$ cat config.mk
export PLATFORM = ihp-sg13g2
export DESIGN_NAME = ringbuffer_ctrl
export DESIGN_NICKNAME = d
export VERILOG_FILES = /design/src/rtl/ringbuffer_ctrl.sv
export SDC_FILE = /design/constraint.sdc
export NUM_CORES = 1
export LEC_CHECK = 0
export ABC_AREA = 1
export BUFFER_PORTS_ARGS = -buffer_cell sg13g2_buf_2
export CAP_MARGIN = 10
export CORE_AREA = 18 18 81 84
export CTS_CLUSTER_DIAMETER = 30
export DETAILED_ROUTE_END_ITERATION = 10
export DIE_AREA = 0 0 99 102
export PLACE_DENSITY = 0.61
export SKIP_CTS_REPAIR_TIMING = 1
export SLEW_MARGIN = 40
export SYNTH_ARGS = -nofsm -noshare
export SYNTH_HDL_FRONTEND = slang
export SYNTH_SLANG_ARGS = --single-unit
$ cat constraint.sdc
create_clock -name clk -period 2 [get_ports clk]
set_input_delay 0.6 -clock clk [delete_from_list [all_inputs] [get_ports clk]]
set_output_delay 0.6 -clock clk [all_outputs]
set_load 0.05 [all_outputs]
$ cat src/rtl/ringbuffer_ctrl.sv
// ringbuffer_ctrl
// Pointer and flag controller for a power-of-two ring buffer of 2**BITS
// entries. It holds no data. It tracks the next write slot and the next
// read slot of an external RAM, and it flags empty and full.
//
// Ports:
//   clk         system clock; all state updates on the rising edge
//   reset       synchronous, active-high; clears pointers and flags
//   write_done  producer strobe; each 0->1 transition is one completed write
//   read_done   consumer strobe; each 0->1 transition is one completed read
//   write_addr  registered slot for the next write
//   read_addr   registered slot for the next read
//   empty       registered; high when the buffer holds 0 entries
//   full        registered; high when the buffer holds 2**BITS entries
module ringbuffer_ctrl #(
  parameter int BITS = 4
) (
  input  logic            clk,
  input  logic            reset,
  input  logic            write_done,
  input  logic            read_done,
  output logic [BITS-1:0] write_addr,
  output logic [BITS-1:0] read_addr,
  output logic            empty,
  output logic            full
);

  localparam logic [BITS-1:0] PTR_ONE = BITS'(1);
  localparam logic [BITS:0]   CNT_ONE = (BITS+1)'(1);
  localparam logic [BITS:0]   CNT_CAP = {1'b1, {BITS{1'b0}}};

  logic            wr_prev_q, rd_prev_q;
  logic [BITS-1:0] wr_ptr_q, wr_ptr_d;
  logic [BITS-1:0] rd_ptr_q, rd_ptr_d;
  logic [BITS:0]   count_q, count_d;
  logic            empty_q, empty_d;
  logic            full_q, full_d;

  logic wr_ev, rd_ev, wr_ok, rd_ok;

  // Rising-edge detection: a strobe held high counts exactly once.
  assign wr_ev = write_done & ~wr_prev_q;
  assign rd_ev = read_done  & ~rd_prev_q;

  // Acceptance uses the flags from before this edge; a rejected event is
  // simply dropped.
  assign wr_ok = wr_ev & ~full_q;
  assign rd_ok = rd_ev & ~empty_q;

  always_comb begin
    wr_ptr_d = wr_ptr_q;
    rd_ptr_d = rd_ptr_q;
    count_d  = count_q;
    if (wr_ok) wr_ptr_d = wr_ptr_q + PTR_ONE;
    if (rd_ok) rd_ptr_d = rd_ptr_q + PTR_ONE;
    // A simultaneous write and read leaves occupancy unchanged.
    case ({wr_ok, rd_ok})
      2'b10:   count_d = count_q + CNT_ONE;
      2'b01:   count_d = count_q - CNT_ONE;
      default: count_d = count_q;
    endcase
    // Flags are registered from the next occupancy. This resolves the case
    // where the two pointers are equal, which can mean empty or full.
    empty_d = (count_d == '0);
    full_d  = (count_d == CNT_CAP);
  end

  always_ff @(posedge clk) begin
    // The strobe history follows its input during reset as well. A strobe
    // already high at release is therefore not counted.
    wr_prev_q <= write_done;
    rd_prev_q <= read_done;
    if (reset) begin
      wr_ptr_q <= '0;
      rd_ptr_q <= '0;
      count_q  <= '0;
      empty_q  <= 1'b1;
      full_q   <= 1'b0;
    end else begin
      wr_ptr_q <= wr_ptr_d;
      rd_ptr_q <= rd_ptr_d;
      count_q  <= count_d;
      empty_q  <= empty_d;
      full_q   <= full_d;
    end
  end

  assign write_addr = wr_ptr_q;
  assign read_addr  = rd_ptr_q;
  assign empty      = empty_q;
  assign full       = full_q;

endmodule

==> impl_metrics.json, run 1 <==
{
  "final_nets": 145,
  "path_clk_slew_ns": 0.05,
  "synth_area_leader_cell": "dfrbpq_1",
  "setup_slack_ns": 0.444,
  "synth_warnings": 1,
  "layout.cells.non_filler": 142,
  "yosys_register_bits": 17,
  "root_buffer": "buf_2",
  "synth_common_cells": "dfrbpq_1, inv_1, nand2_1",
  "finalCritPeriodShare_pct": 77.8,
  "max_stage_delay_ns": 0.17,
  "hold_viol_final": 0,
  "routedWlPerCell_um": 17.1,
  "fanout_violations": 0,
  "wl_mm": 2.43,
  "chipHeight_um": 102,
  "port_buffers": 13,
  "clock_sink_count": 17,
  "synth.avg_cell_area_um2": 15.0,
  "cp_cell_sequence": "buf_2 -> inv_2 -> nor3_2 -> nand2_2 -> nor2_2 -> a21oi_2 -> nor2b_2 -> nor2_1 -> xnor2_1 -> nand3_1 -> nand2_1",
  "post-route-min-period_ns": 1.56,
  "yosysMostFrequentCell": "dfrbpq_1",
  "yosysTopAreaCellShare_pct": 52.9,
  "register_area_um2": 833,
  "slew_viol_final": 0,
  "dr.pass1.iters": 4,
  "fillerInstances": 255,
  "worstMarginPinSlew_ns": 0.210,
  "tns_ns": 0,
  "start_kind": "input port",
  "syn_area_um2": 1570,
  "worst-endpoint-required_ns": 2.07,
  "placed_cells": 134,
  "insertion_delay_ns": 0.19,
  "power_mw": 0.708,
  "p_per_area_nw_per_um2": 379,
  "stdcell_area_um2": 1870,
  "htreeDepth": 2,
  "coreArea_um2": 4010,
  "leakagePower_nw": 138,
  "fp.dieW_um": 99,
  "critPathMaxFanout": 5,
  "grt_max_degree": 9,
  "num_antenna_cells": 0,
  "syn_inst": 105,
  "crit_path_end_kind": "register",
  "crit_path_top_delay_cell": "nor3_2",
  "tritoncts": "built",
  "dpl.hpwl_mm": 1.97,
  "multi_input_area_um2": 626,
  "worst-setup-path-type": "in -> reg",
  "ant_nets": 0,
  "fmaxAchievable_mhz": 643,
  "start_util_pct": 39.3,
  "hold_path_class": "reg -> reg",
  "ios": 14,
  "pre_cts_slack_ns": 0.254,
  "ys_seq_area_share_pct": 52.9,
  "utilization_pct": 46.7,
  "grt-ovfl-total": 0,
  "yosys_most_used_dff": "dfrbpq_1",
  "fin_skew_ns": 0.00210,
  "maxCapViolations": 0,
  "finalSetupViolCount": 0,
  "synth.distinct_cells": 21,
  "hold_ws_ns": 0.302,
  "layout-drive-gt1-share_pct": 23.2,
  "grt_pass1_wl_mm": 4.09,
  "slew_headroom_pct": 91.6,
  "rsz0062_at_grt": "false",
  "outcome": "finished clean",
  "track_usage_pct": 3.95,
  "cts_buffer_depth": 2,
  "numCtsBuffers": 5,
  "gp_congestion": 0.472,
  "grt_antenna_before_repair": 0,
  "num_rows": 17,
  "die_area_um2": 10100,
  "synth_area_leaders": "dfrbpq_1, nand2_1, inv_1",
  "drt-vias-per-instance": 4.76,
  "grt_pass1_vias": 684,
  "syn2layout_area_growth_pct": 18.8,
  "route.vias.total": 676,
  "vdd_ir_drop_max_uv": 2270,
  "place_area_um2": 1810,
  "crit_arrival_ns": 1.63,
  "tapCellCount": 0,
  "drc": 0,
  "drt_iter0_markers": 32
}
==> registers in the layout, indices dropped and copies added (netlist names) <==
name        flops
count_q         5
empty           1
full            1
rd_prev_q       1
read_addr       4
wr_prev_q       1
write_addr      4
==> critical path: cells and delay by family <==
kind / cells / cell delay (ns)
xor+xnor: 1 / 0.13
buf+inv: 2 / 0.09
compound gates: 1 / 0.06
simple gates: 7 / 0.75
==> cells in the final DEF, fill, tap and decap left out, types with 2 or more instances in the layout <==
cell / instances
buf_2: 18
inv_2: 2
nand2_2: 6
nand3_1: 7
xnor2_1: 2
tiehi: 17
nor2b_1: 2
nor3_1: 8
nor2_2: 3
nor2_1: 12
nand2_1: 16
a21oi_1: 4
dfrbpq_1: 17
inv_1: 19
nand2b_1: 2
==> cell type report <==
type | instances | area share (%)
Clock inverter | 3 | 0.873
Multi-Input combinational cell | 68 | 33.5
Inverter | 18 | 5.43
Sequential cell | 17 | 44.5
Timing Repair Buffer | 14 | 6.69
Clock buffer | 5 | 2.42
Tie cell | 17 | 6.60
==> path summary, 6_finish.rpt <==
path                                       to  slack (ns)  cells after the start          start
worst max-delay path                    empty        0.44                     11      read_done
worst min-delay path            write_addr[3]        0.30                      1  write_addr[3]
worst max register to register          empty        0.73                      9          empty
worst min register to register  write_addr[3]        0.30                      1  write_addr[3]
==> routing by layer <==
layer | track usage (%) | vias to the layer above | wire length (um)
Metal4 | 0 | 0 | 21
Metal3 | 4.83 | 6 | 823
Metal1 | - | 395 | -
Metal2 | 11.7 | 275 | 1590
Metal5 | 0 | - | 0
==> kinds of logic (layout without fill, tap and decap cells) <==
| logic type | Yosys count | in the layout | synth area share [%] |
|---|---|---|---|
| AOI/OAI and AO/OA | 6 | 6 | 3.80 |
| other | 1 | 17 | 0.461 |
| xor gates and xnor gates | 2 | 2 | 1.84 |
| buffers and inverters | 19 | 40 | 6.91 |
| DFF | 17 | 17 | 52.9 |
| and+or+nand+nor | 60 | 60 | 34.1 |
==> power breakdown <==
part | switching, mW | total [mW] | internal (mW)
sequential | 0.00994 | 0.491 | 0.481
combinational | 0.0584 | 0.0888 | 0.0304
clock | 0.0748 | 0.129 | 0.0540
No activity file was read; power rests on OpenSTA's default activity.
==> inputs of run 2 (changes only) <==
==> constraint.sdc (replaced) <==
create_clock -name clk -period 1.5 [get_ports clk]
set_input_delay 0.45 -clock clk [delete_from_list [all_inputs] [get_ports clk]]
set_output_delay 0.45 -clock clk [all_outputs]
set_load 0.05 [all_outputs]
==> impl_metrics.json, run 2 (same netlist as run 1, synthesis figures left out) <==
{
  "worstMarginPinSlew_ns": 0.174,
  "chipHeight_um": 102,
  "ios": 14,
  "p_per_area_nw_per_um2": 504,
  "grt_max_degree": 9,
  "crit_path_end_kind": "register",
  "vdd_ir_drop_max_uv": 4600,
  "routedWlPerCell_um": 16.5,
  "port_buffers": 13,
  "path_clk_slew_ns": 0.06,
  "root_buffer": "buf_2",
  "regMostFlops": "count_q",
  "gp_congestion": 0.471,
  "final_cell_mix": "inv_1, buf_2, dfrbpq_1, tiehi, nand2_1",
  "wl_mm": 2.38,
  "hold_ws_ns": 0.297,
  "finalSetupViolCount": 0,
  "route.vias.total": 681,
  "maxCapViolations": 0,
  "grt_pass1_wl_mm": 3.86,
  "coreArea_um2": 4010,
  "worst-setup-path-type": "in -> reg",
  "critPathMaxFanout": 3,
  "track_usage_pct": 3.70,
  "fanout_violations": 0,
  "tapCellCount": 0,
  "power_mw": 0.951,
  "grt_antenna_before_repair": 0,
  "start_util_pct": 39.3,
  "fmaxAchievable_mhz": 748,
  "slew_headroom_pct": 93.1,
  "numCtsBuffers": 5,
  "ant_nets": 0,
  "drc": 0,
  "drt-vias-per-instance": 4.73,
  "post-route-min-period_ns": 1.34,
  "hold_viol_final": 0,
  "clock_sink_count": 17,
  "fillerInstances": 252,
  "outcome": "finished clean",
  "fp.dieW_um": 99,
  "htreeDepth": 2,
  "hold_path_class": "reg -> reg",
  "largest_reg_flops": 5,
  "grt_pass1_vias": 672,
  "insertion_delay_ns": 0.19,
  "num_antenna_cells": 0,
  "cts_buffer_depth": 2,
  "leakagePower_nw": 138,
  "grt-ovfl-total": 0,
  "num_rows": 17,
  "syn2layout_area_growth_pct": 19.7,
  "worst-endpoint-required_ns": 1.57,
  "drt_iter0_markers": 49,
  "die_area_um2": 10100,
  "dr.pass1.iters": 4,
  "finalCritPeriodShare_pct": 89.1,
  "final_nets": 147,
  "tritoncts": "built",
  "crit_arrival_ns": 1.41,
  "start_kind": "input port",
  "rsz0062_at_grt": "false",
  "fin_skew_ns": 0.00700,
  "dpl.hpwl_mm": 1.96,
  "slew_viol_final": 0,
  "final_common_cell": "inv_1",
  "layout-drive-gt1-share_pct": 22.9
}
==> run 2: cell types whose count changed in the layout (fill, tap and decap cells not counted), sizes merged <==
cell,before,now
buf,19,21
==> run 2: final timing paths <==
kind	start	endpoint	slack [ns]	cells after the start
min	write_addr[3]	write_addr[3]	0.30	1
max reg2reg	full	full	0.29	10
max	write_done	full	0.16	10
min reg2reg	write_addr[3]	write_addr[3]	0.30	1
==> run 2: per-stage QoR <==
step                cell area (um^2)  setup slack (ns)  util, %  instances  setup TNS, ns
finish                          1890             0.164     47.0        144              0
global route                    1890            0.0914     47.0        144              0
CTS                             1890             0.179     47.0        144              0
detailed placement              1820           -0.0245     45.5        136        -0.0362
global placement                1820            0.0203     45.5        136              0
floorplan                       1690             0.165        -        121              0
==> run 2: critical path, stage by stage <==
cell      delay (ns)
buf_2           0.06
inv_1           0.03
nor3_1          0.15
nand2b_1        0.15
nor2_1          0.10
nor2b_2         0.14
nand2_2         0.06
nand3_1         0.05
nand3_1         0.14
nor2_2          0.08
==> run 2: area by class of cell <==
class	instances	area, um^2	area share (%)
sequential	17	833	44.2
timing repair buffer	16	140	7.41
clock buffer	5	45.4	2.41
clock inverter	3	16.3	0.866
multi-input combinational	68	626	33.2
inverter	18	102	5.39
tie	17	123	6.54
==> run 2: power breakdown <==
part,total (mW),switching (mW),internal (mW)
sequential,0.653,0.0129,0.640
clock,0.177,0.105,0.0722
combinational,0.120,0.0788,0.0415
total,0.951,0.197,0.754
==> run 2: metal layers <==
| layer | GRT usage [%] | wire (um) | vias to the layer above |
|---|---|---|---|
| Metal5 | 0 | 0 | - |
| Metal4 | 0 | 28 | 0 |
| Metal1 | - | - | 399 |
| Metal3 | 5.05 | 790 | 6 |
| Metal2 | 10.3 | 1560 | 276 |
==> inputs of run 3 (changes only) <==
--- a/config.mk
+++ b/config.mk
@@ -8,11 +8,12 @@
 export ABC_AREA = 1
 export BUFFER_PORTS_ARGS = -buffer_cell sg13g2_buf_2
 export CAP_MARGIN = 10
-export CORE_AREA = 18 18 81 84
+export CELL_PAD_IN_SITES_DETAIL_PLACEMENT = 0
+export CELL_PAD_IN_SITES_GLOBAL_PLACEMENT = 2
+export CORE_UTILIZATION = 35
 export CTS_CLUSTER_DIAMETER = 30
 export DETAILED_ROUTE_END_ITERATION = 10
-export DIE_AREA = 0 0 99 102
-export PLACE_DENSITY = 0.61
+export PLACE_DENSITY = 0.78
 export SKIP_CTS_REPAIR_TIMING = 1
 export SLEW_MARGIN = 40
 export SYNTH_ARGS = -nofsm -noshare
==> impl_metrics.json, run 3 (same netlist as run 1, synthesis figures left out) <==
{
  "outcome": "finished clean",
  "r2r_start": "empty",
  "htreeDepth": 2,
  "slew_headroom_pct": 93.3,
  "die_area_um2": 10400,
  "fp.dieW_um": 102,
  "gp_congestion": 0.460,
  "wl_mm": 2.32,
  "rsz0062_at_grt": "false",
  "num_rows": 17,
  "pre_cts_slack_ns": -0.0319,
  "layout-drive-gt1-share_pct": 22.6,
  "p_per_area_nw_per_um2": 502,
  "rrSetupSlack_ns": 0.29,
  "rr_worst_depth": 11,
  "vdd_ir_drop_max_uv": 6380,
  "final_common_cell": "inv_1",
  "port_buffers": 13,
  "cp_cell_sequence": "buf_2 -> inv_2 -> nor3_2 -> nand2_2 -> nor2_2 -> a21oi_2 -> inv_1 -> nand2_1 -> nand3_1 -> nand2_1 -> nor2_2 -> nand2_1 -> nor2_2",
  "crit_arrival_ns": 1.41,
  "ios": 14,
  "tritoncts": "built",
  "fillerInstances": 272,
  "drc": 0,
  "critPathMaxFanout": 5,
  "hp-start": "write_addr[3]",
  "crit_path_end_kind": "register",
  "grt_antenna_before_repair": 0,
  "fmaxAchievable_mhz": 750,
  "hold_viol_final": 0,
  "dr.pass1.iters": 3,
  "register_area_um2": 833,
  "final_cell_mix": "inv_1, buf_2, dfrbpq_1, tiehi, nand2_1",
  "num_antenna_cells": 0,
  "numCtsBuffers": 5,
  "syn2layout_area_growth_pct": 20.6,
  "path_clk_slew_ns": 0.06,
  "finalCritPeriodShare_pct": 88.9,
  "hold_end": "write_addr[3]",
  "worstMarginPinSlew_ns": 0.168,
  "worst-endpoint-required_ns": 1.57,
  "power_mw": 0.953,
  "drt_iter0_markers": 18,
  "maxCapViolations": 0,
  "worst-setup-path-type": "in -> reg",
  "tns_ns": 0,
  "route.vias.total": 692,
  "crit_path_top_delay_cell": "nand2_2",
  "ant_nets": 0,
  "chipHeight_um": 102,
  "min_path_cells": 1,
  "start_kind": "input port",
  "setup_slack_ns": 0.166,
  "largest_reg_flops": 5,
  "grt_max_degree": 8,
  "routedWlPerCell_um": 15.9,
  "cts_buffer_depth": 2,
  "root_buffer": "buf_2",
  "hold_path_class": "reg -> reg",
  "grt_pass1_wl_mm": 3.82,
  "drt-vias-per-instance": 4.74,
  "regToRegEndpoint": "full",
  "grt-ovfl-total": 0,
  "final_nets": 149,
  "clock_sink_count": 17,
  "leakagePower_nw": 155,
  "hold_ws_ns": 0.295,
  "dpl.hpwl_mm": 1.87,
  "coreArea_um2": 4290,
  "slew_viol_final": 0,
  "insertion_delay_ns": 0.19,
  "tapCellCount": 0,
  "post-route-min-period_ns": 1.33,
  "finalSetupViolCount": 0,
  "grt_pass1_vias": 705,
  "multi_input_area_um2": 626,
  "fanout_violations": 0,
  "start_util_pct": 36.7,
  "fin_skew_ns": 0.00456,
  "regMostFlops": "count_q",
  "track_usage_pct": 3.46,
  "max_stage_delay_ns": 0.16
}
## run 3: metal layers
metal	global-route usage (%)	vias to the layer above	wire, um
Metal2	8.44	286	1250
Metal1	-	402	-
Metal4	0	0	8
Metal3	5.76	4	1060
Metal5	0	-	0
## run 3: where the power goes
group / internal (mW) / switching (mW)
registers: 0.640 / 0.0134
clock network: 0.0723 / 0.107
logic: 0.0434 / 0.0772
total: 0.756 / 0.197
## run 3: worst max-delay path by stage
stage,startpoint,end,slack [ns],depth (start not counted)
final,read_done,full,0.17,13
after global routing,read_done,full,0.03,12
after CTS,read_done,count_q[3],0.17,11
after detailed placement,read_done,count_q[3],-0.03,11
after global placement,read_done,full,0.01,13
after floorplan,read_done,full,0.16,12
## run 3: layout make-up
class / instances / area share, %
Clock buffer: 5 / 2.39
Clock inverter: 3 / 0.860
Inverter: 18 / 5.35
Multi-Input combinational cell: 68 / 33.0
Sequential cell: 17 / 43.8
Tie cell: 17 / 6.49
Timing Repair Buffer: 18 / 8.12
## run 3: stage by stage
step           util, %  instances  cell area [um^2]
2_1_floorplan        -        121              1690
3_3_place_gp      42.9        138              1840
3_5_place_dp      42.9        138              1840
4_1_cts           44.3        146              1900
5_1_grt           44.3        146              1900
6_report          44.3        146              1900
## run 3: worst max-delay path: cells and delay by family
kind,cells,cell delay (ns)
simple gates,9,0.77
compound gates,1,0.06
buf+inv,3,0.13
